--- src/rtl/fifo_wr_arbiter.sv ---
// Round-robin write-port arbiter for a synchronous FIFO. A granted producer
// holds the port for a burst until it sends its last beat, reaches MAX_BURST beats, or goes idle.
module fifo_wr_arbiter #(
    parameter int NUM_REQ    = 4,
    parameter int DATA_WIDTH = 16,
    parameter int MAX_BURST  = 4
) (
    input  logic                          clk,
    input  logic                          rst,
    input  logic [NUM_REQ-1:0]            req_valid,
    input  logic [NUM_REQ-1:0]            req_last,
    input  logic [NUM_REQ*DATA_WIDTH-1:0] req_data,
    output logic [NUM_REQ-1:0]            req_ready,
    input  logic                          fifo_full,
    output logic                          fifo_wr_en,
    output logic [DATA_WIDTH-1:0]         fifo_data_in,
    output logic [$clog2(NUM_REQ)-1:0]    grant_id,
    output logic                          busy
);

    localparam int IDW = $clog2(NUM_REQ);
    localparam int CW  = $clog2(MAX_BURST + 1);

    typedef enum logic {
        IDLE  = 1'b0,
        BURST = 1'b1
    } state_t;

    state_t          state_reg;
    logic [IDW-1:0]  owner_reg;
    logic [IDW-1:0]  rr_ptr_reg;
    logic [CW-1:0]   beat_cnt_reg;

    logic [DATA_WIDTH-1:0] data_arr [NUM_REQ];
    logic                  owner_valid;
    logic                  owner_last;
    logic                  accept;
    logic                  burst_done;
    logic                  win_found;
    logic [IDW-1:0]        win_idx;
    logic [IDW:0]          cand;
    logic [IDW-1:0]        rr_ptr_next;

    generate
        for (genvar gi = 0; gi < NUM_REQ; gi++) begin : g_req
            assign data_arr[gi]  = req_data[gi*DATA_WIDTH +: DATA_WIDTH];
            assign req_ready[gi] = accept && (owner_reg == IDW'(gi));
        end
    endgenerate

    assign owner_valid = req_valid[owner_reg];
    assign owner_last  = req_last[owner_reg];

    // Outputs are gated by rst so nothing leaks out during a synchronous reset mid-burst.
    assign accept       = !rst && (state_reg == BURST) && owner_valid && !fifo_full;
    assign burst_done   = owner_last || (beat_cnt_reg == CW'(MAX_BURST - 1));
    assign fifo_wr_en   = accept;
    assign fifo_data_in = accept ? data_arr[owner_reg] : '0;
    assign grant_id     = rst ? '0 : owner_reg;
    assign busy         = !rst && (state_reg == BURST);

    // Scan from the highest offset down so the nearest valid index at/after rr_ptr wins.
    always_comb begin
        win_found = 1'b0;
        win_idx   = '0;
        cand      = '0;
        for (int k = NUM_REQ - 1; k >= 0; k--) begin
            cand = {1'b0, rr_ptr_reg} + (IDW+1)'(k);
            if (cand >= (IDW+1)'(NUM_REQ)) begin
                cand = cand - (IDW+1)'(NUM_REQ);
            end
            if (req_valid[cand[IDW-1:0]]) begin
                win_found = 1'b1;
                win_idx   = cand[IDW-1:0];
            end
        end
    end

    assign rr_ptr_next = (win_idx == IDW'(NUM_REQ - 1)) ? '0 : win_idx + IDW'(1);

    always_ff @(posedge clk) begin
        if (rst) begin
            state_reg    <= IDLE;
            owner_reg    <= '0;
            rr_ptr_reg   <= '0;
            beat_cnt_reg <= '0;
        end else begin
            case (state_reg)
                IDLE: begin
                    if (win_found) begin
                        state_reg    <= BURST;
                        owner_reg    <= win_idx;
                        rr_ptr_reg   <= rr_ptr_next;
                        beat_cnt_reg <= '0;
                    end
                end
                BURST: begin
                    // A full FIFO only stalls; losing valid is what releases the lock.
                    if (!owner_valid) begin
                        state_reg <= IDLE;
                    end else if (accept) begin
                        if (burst_done) begin
                            state_reg <= IDLE;
                        end else begin
                            beat_cnt_reg <= beat_cnt_reg + CW'(1);
                        end
                    end
                end
            endcase
        end
    end

endmodule

--- config.mk ---
export PLATFORM = asap7
export DESIGN_NAME = fifo_wr_arbiter
export DESIGN_NICKNAME = d
export VERILOG_FILES = /design/src/rtl/fifo_wr_arbiter.sv
export SDC_FILE = /design/constraint.sdc
export NUM_CORES = 1
export LEC_CHECK = 0
export ABC_AREA = 0
export BUFFER_PORTS_ARGS = -buffer_cell BUFx2_ASAP7_75t_R
export CAP_MARGIN = 20
export CORE_MARGIN = 0.5
export CORE_UTILIZATION = 37
export CORNER = BC
export DETAILED_ROUTE_END_ITERATION = 12
export PLACE_DENSITY = 0.71
export SYNTH_ARGS = -nofsm -noshare
export SYNTH_HDL_FRONTEND = slang
export SYNTH_SLANG_ARGS = --single-unit
--- constraint.sdc ---
# times in ps, capacitances in fF
create_clock -name clk -period 220 [get_ports clk]
set_clock_uncertainty 10 [all_clocks]
set_input_delay 33 -clock clk [delete_from_list [all_inputs] [get_ports clk]]
set_output_delay 33 -clock clk [all_outputs]
set_load 1 [all_outputs]
==> flow_summary.yaml, run 1 <==
global_routing:
  grt_usage_pct: 8.98
  grt_pass1_wl_um: 799
  grt_pass1_vias: 2015
  grt_start_max_net_pins: 26
  grt-ovfl-total: 0
logic_synthesis:
  ys_seq_area_share_pct: 12.3
  synth_warnings: 1
  syn_nets: 258
  netlist_area_um2: 18.9
  synth_seq_cells: 8
  syn_inst: 183
  avgSynthCellArea_um2: 0.103
  ys_types: 24
run_status:
  status: "finished with violations"
  failed_checks: "negative setup slack"
clock_network:
  clkSinkCount: 8
  path_clk_slew_ps: 12
  htreeDepth: 1
  numCtsBuffers: 3
  cts-root-buf: "BUFx2"
  cts_tree: "done"
  clk_latency_ps: 27
  clk_path_buf_depth: 2
  cts_hold_buffers: 0
pwr:
  internal_power_uw: 195
  p_switching_uw: 108
  power_frac_comb_pct: 64.6
  powerDensity_nw_per_um2: 10400
  pwr-share-clk_pct: 12.2
  power_uw: 303
  p_seq_share_pct: 23.2
  ir_worst_vdd_v: 0.00234
  swShare_pct: 35.7
  p_leak_uw: 0.0209
drt:
  avgViaCountPerCell: 6.18
  first_iter_violations: 27
  routed_wl_um: 506
  firstDrtPassIters: 3
  ant_nets: 0
  post-route-drc-count: 0
  vias: 2127
  avgRoutedWirePerCell_um: 1.47
sta:
  fin_crit_ps: 245
  rsz0062_at_grt: "true"
  fin_crit_sh_pct: 111
  setup_ws_ps: -24.6
  drv_slew: 0
  slew_headroom_pct: 82.3
  setup_viol: 22
  worst_pin_slew_ps: 56.7
  fmax_mhz: 4090
  fin_hold_ws_ps: 18.7
  hold_violations: 0
  setup-tns-final_ps: -457
finish:
  area_growth_syn_to_layout_pct: 54.8
  fillers: 310
  antenna_cells: 0
  largest_register_ffs: 3
  nNetsFinal: 369
  drive_gt1_share_pct: 71.9
  instances_no_fill: 344
  post-route-util_pct: 58.9
worst_setup_path:
  critical_path_required_ps: 177
  r2r_setup_slack_ps: -8
  path_class: "reg -> out"
  critPathMaxFanout: 8
  worstReg2RegEnd: "beat_cnt_reg[1]"
  worstSetupEndpointType: "primary output"
  start_kind: "flop"
  critPathArrivalTime_ps: 202
  r2r-start: "owner_reg[1]"
  r2r_cells: 8
place:
  io_buffers: 98
  place_inst: 332
  hpwl_um: 388
  routabilityCongestion: 0.488
die:
  die_x_um: 8.15
  die_h_um: 8.15
  rows: 26
  coreArea_um2: 49.7
  io_pins: 99
  start_util_pct: 38.1
  die_area_um2: 66.4
hold_path:
  hp-start: "rst"
  hp-class: "in -> reg"
  whs_path_depth: 3
  hold_end: "rr_ptr_reg[0]"
job:
  drv_cap: 0
logic make-up (layout without fill, tap and decap cells):
kind of cell | count (synthesis) | after routing | share of synthesized area [%]
AND/OR/NAND/NOR | 74 | 76 | 35.7
buffers and inverters | 27 | 134 | 10.3
AO/OA/AOI/OAI | 74 | 74 | 41.6
flip-flops | 8 | 8 | 12.3
worst max-delay path by stage:
stage / from / end / slack, ps / depth (start not counted)
floorplan: owner_reg[0] / fifo_data_in[0] / 17 / 5
global placement: owner_reg[1] / fifo_data_in[0] / 2 / 5
detailed placement: owner_reg[1] / fifo_data_in[0] / -0.03 / 5
CTS: owner_reg[1] / fifo_data_in[1] / -23 / 6
global route: owner_reg[1] / req_ready[1] / -31 / 6
finish: owner_reg[1] / req_ready[0] / -25 / 6
Yosys cell counts:
| master | n | area (um^2) |
|---|---|---|
| AO21x1 | 35 | 3.06 |
| AND2x2 | 33 | 2.89 |
| OA211x2 | 24 | 2.80 |
| OR2x2 | 18 | 1.57 |
| INVx1 | 12 | 0.525 |
| DFFHQNx1 | 8 | 2.33 |
| BUFx2 | 7 | 0.510 |
| NOR2x1 | 6 | 0.525 |
| OA21x2 | 6 | 0.612 |
| AND3x1 | 5 | 0.437 |
| NAND2x1 | 5 | 0.437 |
| BUFx6f | 4 | 0.583 |
| AOI21x1 | 3 | 0.350 |
| BUFx3 | 3 | 0.262 |
| AOI211x1 | 2 | 0.350 |
| AOI221x1 | 2 | 0.408 |
| OR3x1 | 2 | 0.175 |
| OR4x1 | 2 | 0.204 |
| AND5x1 | 1 | 0.117 |
| AO22x1 | 1 | 0.131 |
| INVx3 | 1 | 0.0729 |
| NOR3x2 | 1 | 0.292 |
| OA33x2 | 1 | 0.146 |
| OR3x2 | 1 | 0.102 |
placed cells by master, fill, tap and decap left out, drive strengths merged, types with 3 or more instances in the layout:
cell,count
OA21,6
INV,13
NOR3,3
NAND2,5
AND2,33
NOR2,6
OR3,3
AO21,35
BUF,121
AND3,5
OA211,24
OR2,18
DFFHQN,8
AOI21,3
layer usage:
metal	wire [um]	vias up	global-route usage, %
M1	-	866	-
M2	174	1054	19.6
M3	225	140	16.5
M4	54	67	2.67
M5	52	0	5.34
M6	0	0	0
M7	0	-	0
layout make-up:
| class | count | area (um^2) | area share (%) |
|---|---|---|---|
| sequential | 8 | 2.36 | 8.08 |
| clock buffer | 3 | 0.219 | 0.748 |
| timing repair buffer | 118 | 9.36 | 32.0 |
| multi-input combinational | 150 | 15.2 | 51.9 |
| inverter | 13 | 0.598 | 2.04 |
| tap | 52 | 1.52 | 5.18 |
power by group through the flow:
stage	Combinational, uW	Sequential [uW]	Clock [uW]
finish	196	70.3	36.9
global placement	182	71.2	0
global route	204	70.7	39.4
floorplan	138	70.3	0
detailed placement	183	71.4	0
CTS	188	70.2	36.9
metrics by stage:
step	setup slack [ps]	area [um^2]
floorplan	16.9	18.9
global placement	2.37	27.4
detailed placement	-0.0269	27.4
CTS	-23.0	28.4
global route	-30.7	29.2
finish	-24.6	29.2
timing repair:
item	in CTS	in global routing
pin swaps	2	16
resized for setup	16	11
gates cloned	1	2
endpoints found under the setup margin	21	21
setup buffers	3	3
worst max-delay path: stages (launching register included):
cell	delay, ps
DFFHQNx2	53
NAND2x1	8
OA211x2	41
NOR3x2	20
BUFx3	19
AND3x1	18
BUFx3	13
No activity file was read; power rests on OpenSTA's default activity.
==> inputs of run 2 (changes only) <==
- clock period: 220 -> 233 ps (I/O delays scaled with it)
==> flow_summary.yaml, run 2 (synthesis gave the netlist of run 1 again) <==
die:
  io_pins: 99
  die_area_um2: 66.4
  die_h_um: 8.15
  start_util_pct: 38.1
  rows: 26
  coreArea_um2: 49.7
  die_x_um: 8.15
place:
  io_buffers: 98
  routabilityCongestion: 0.491
  hpwl_um: 376
  pre_cts_ws_ps: -4.65
  placed_cell_area_um2: 27.1
worst_setup_path:
  r2r_cells: 7
  critical_path_required_ps: 188
  start_kind: "flop"
  critPathLaunch: "owner_reg[1]"
  path_class: "reg -> out"
  r2r_setup_slack_ps: 25
  worstReg2RegEnd: "beat_cnt_reg[1]"
  crit_path_end: "req_ready[0]"
  max_stage_delay_ps: 42
  cpMostUsedCell: "BUFx6f"
  r2r-start: "owner_reg[1]"
  slowest_stage: "DFFHQNx1"
  path_cells: "BUFx6f -> NAND2x1 -> OA211x2 -> NOR3x2 -> BUFx6f -> AND3x1 -> BUFx3"
  critPathMaxFanout: 7
  worstSetupEndpointType: "primary output"
  critPathArrivalTime_ps: 200
hold_path:
  hp-class: "in -> reg"
  hp-start: "rst"
finish:
  nNetsFinal: 365
  final_common_cell: "BUFx2"
  final_area_um2: 28.9
  antenna_cells: 0
  largest_register_ffs: 3
  final_cell_mix: "BUFx2 (81), AO21x1 (35), AND2x2 (33)"
  drive_gt1_share_pct: 70.8
  area_growth_syn_to_layout_pct: 52.9
  post-route-util_pct: 58.2
sta:
  fin_crit_sh_pct: 105
  drv_slew: 0
  slew_headroom_pct: 82.8
  fmax_mhz: 4080
  fin_crit_ps: 245
  setup-tns-final_ps: -196
  worst_pin_slew_ps: 55.0
  setup_viol: 20
  hold_violations: 0
  rsz0062_at_grt: "true"
  setup_ws_ps: -12.2
clock_network:
  htreeDepth: 1
  clkSinkCount: 8
  path_clk_slew_ps: 11
  clk_path_buf_depth: 2
  cts_tree: "done"
  clk_latency_ps: 27
  numCtsBuffers: 3
  cts_hold_buffers: 0
  cts-root-buf: "BUFx2"
drt:
  first_iter_violations: 40
  ant_nets: 0
  routed_wl_um: 487
  avgViaCountPerCell: 6.09
  vias: 2071
  post-route-drc-count: 0
  firstDrtPassIters: 3
  avgRoutedWirePerCell_um: 1.43
pwr:
  p_leak_uw: 0.0207
  power_uw: 284
  ir_worst_vdd_v: 0.00219
  powerDensity_nw_per_um2: 9820
job:
  drv_cap: 0
global_routing:
  grt_usage_pct: 9.12
  grt_start_max_net_pins: 26
  grt_pass1_wl_um: 808
  grt_pass1_vias: 2037
  grt-ovfl-total: 0
run_status:
  status: "finished with violations"
  failed_checks: "negative setup slack"
[run 2: repair_timing]
| item | 4_1_cts | 5_1_grt |
|---|---|---|
| setup buffers | 7 | 0 |
| pin swaps | 19 | 3 |
| gates resized for setup | 23 | 0 |
| setup endpoints to repair | 21 | 21 |
| cloned | 2 | 0 |
[run 2: where the power goes]
| part | switching, uW | internal (uW) |
|---|---|---|
| registers | 7.15 | 58.6 |
| logic | 76.8 | 108 |
| clock network | 16.4 | 17.2 |
[run 2: per-layer routing]
layer	routed length, um	GRT usage (%)	vias up
M1	-	-	857
M2	165	20.3	995
M3	218	17.1	155
M4	60	3.05	64
M5	43	4.16	0
M6	0	0	0
M7	0	0	-
[run 2: area by class of cell]
type | instances | area [um^2]
Tap cell | 52 | 1.52
Inverter | 13 | 0.598
Timing Repair Buffer | 114 | 9.04
Sequential cell | 8 | 2.33
Multi-Input combinational cell | 150 | 15.2
Clock buffer | 3 | 0.219
Fill cell | 312 | 20.8
[run 2: worst min-delay path by stage]
stage,to,slack (ps),depth (start not counted)
2_1_floorplan,rr_ptr_reg[0],39,1
3_3_place_gp,rr_ptr_reg[0],42,1
3_5_place_dp,rr_ptr_reg[0],42,2
4_1_cts,rr_ptr_reg[0],12,2
5_1_grt,rr_ptr_reg[0],12,2
6_report,rr_ptr_reg[0],12,2
[run 2: stage by stage]
step                cells  hold WS (ps)
global placement      328          41.9
CTS                   340          12.3
finish                340          12.3
detailed placement    328          41.8
global route          340          11.6
floorplan             183          39.1
[run 2: critical path, delay by kind of cell (launching register included)]
kind	cells	cell delay (ps)
buffers and inverters	3	47
AND/OR/NAND/NOR	3	42
AO/OA/AOI/OAI	1	39
flip-flops	1	42
==> inputs of run 3 (changes only) <==
- CELL_PAD_IN_SITES_DETAIL_PLACEMENT: unset -> 0
- CELL_PAD_IN_SITES_GLOBAL_PLACEMENT: unset -> 1
- CORE_UTILIZATION: 37 -> 30
- PLACE_DENSITY: 0.71 -> unset
- PLACE_DENSITY_LB_ADDON: unset -> 0.1
==> flow_summary.yaml, run 3 (synthesis gave the netlist of run 1 again) <==
clock_network:
  cts_tree: "done"
  clkSinkCount: 8
  path_clk_slew_ps: 12
  htreeDepth: 1
  numCtsBuffers: 3
  cts-root-buf: "BUFx2"
  clk_path_buf_depth: 2
  clk_latency_ps: 28
worst_setup_path:
  r2r_setup_slack_ps: 32
  start_kind: "flop"
  r2r-start: "owner_reg[1]"
  critPathMaxFanout: 28
  critPathLaunch: "owner_reg[1]"
  path_class: "reg -> out"
  critical_path_required_ps: 188
  critPathArrivalTime_ps: 204
  worstSetupEndpointType: "primary output"
sta:
  worst_pin_slew_ps: 42.0
  setup_viol: 20
  slew_headroom_pct: 86.9
  fin_crit_ps: 249
  fin_crit_sh_pct: 107
  hold_violations: 0
  rsz0062_at_grt: "true"
  drv_slew: 0
  setup_ws_ps: -16.4
  fmax_mhz: 4010
drt:
  post-route-drc-count: 0
  avgRoutedWirePerCell_um: 1.55
  first_iter_violations: 16
  ant_nets: 0
  routed_wl_um: 527
  vias: 1999
  avgViaCountPerCell: 5.88
  firstDrtPassIters: 2
pwr:
  swShare_pct: 35.6
  p_leak_uw: 0.0203
  pwr-share-clk_pct: 12.5
  p_seq_share_pct: 23.8
  internal_power_uw: 180
  power_frac_comb_pct: 63.7
  p_switching_uw: 99.9
  ir_worst_vdd_v: 0.00202
  powerDensity_nw_per_um2: 9850
finish:
  nNetsFinal: 359
  antenna_cells: 0
  drive_gt1_share_pct: 70.9
  instances_no_fill: 340
  post-route-util_pct: 46.1
  fillers: 390
  area_growth_syn_to_layout_pct: 50.6
  final_common_cell: "BUFx2"
  final_cell_mix: "BUFx2 (81), AO21x1 (35), AND2x2 (33)"
  largest_register_ffs: 3
die:
  start_util_pct: 30.6
  coreArea_um2: 61.7
  rows: 29
  die_h_um: 8.94
  io_pins: 99
  die_x_um: 8.94
  die_area_um2: 79.9
run_status:
  status: "finished with violations"
  failed_checks: "negative setup slack"
place:
  io_buffers: 98
  routabilityCongestion: 0.538
  hpwl_um: 414
  place_inst: 336
global_routing:
  grt_start_max_net_pins: 29
  grt_pass1_vias: 1916
  grt_usage_pct: 8.07
  grt-ovfl-total: 0
  grt_pass1_wl_um: 832
job:
  drv_cap: 0
hold_path:
  hp-start: "rst"
  hp-class: "in -> reg"
==> run 3: worst max-delay path: stages, from the launching register on <==
cell,delay (ps)
DFFHQNx2,55
BUFx12f,21
AND2x2,21
AO21x1,15
OR2x2,15
OA211x2,24
BUFx2,15
==> run 3: final timing paths <==
path                     endpoint  depth (start not counted)
setup / recovery  fifo_data_in[2]                          6
hold / removal      rr_ptr_reg[0]                          3
setup reg to reg  beat_cnt_reg[1]                          6
hold reg to reg     rr_ptr_reg[0]                          1
==> run 3: power groups by stage <==
stage | sequential [uW] | combinational (uW) | clock (uW)
global route | 67.2 | 187 | 37.3
global placement | 67.2 | 173 | 0
finish | 66.8 | 179 | 35.1
floorplan | 66.4 | 130 | 0
detailed placement | 67.2 | 173 | 0
CTS | 66.5 | 178 | 35.2
==> run 3: metrics by stage <==
stage	cell area, um^2	hold WS, ps	setup TNS [ps]	power (uW)	setup WS, ps
finish	28.5	20.2	-248	280	-16.4
floorplan	18.9	39.1	0	196	27.9
detailed placement	27.5	42.6	0	240	7.80
global placement	27.5	42.2	0	240	8.36
global route	28.5	21.1	-344	291	-19.3
CTS	28.3	20.2	-177	279	-10.2
==> run 3: final cells by class <==
type / count / area (um^2) / area share (%)
clock buffers: 3 / 0.219 / 0.768
inverters: 13 / 0.598 / 2.10
multi-input cells: 149 / 14.9 / 52.4
flip-flops and latches: 8 / 2.36 / 8.30
well taps: 58 / 1.69 / 5.94
repair buffers: 109 / 8.69 / 30.5
==> run 3: per-layer routing <==
metal	routed length [um]	global-route usage, %	share of wire [%]
M4	76	4.68	14
M7	0	0	0
M2	205	18.2	39
M6	0	0	0
M3	216	14.9	41
M5	28	1.70	5.3
==> run 3: what timing repair did <==
| item | in CTS | in global routing |
|---|---|---|
| setup buffers | 0 | 0 |
| pin swaps | 1 | 0 |
| endpoints found under the setup margin | 20 | 20 |
| resized for setup | 20 | 6 |
| cloned | 1 | 0 |
| hold buffers | 0 | 0 |
| hold endpoints to repair | 0 | 0 |
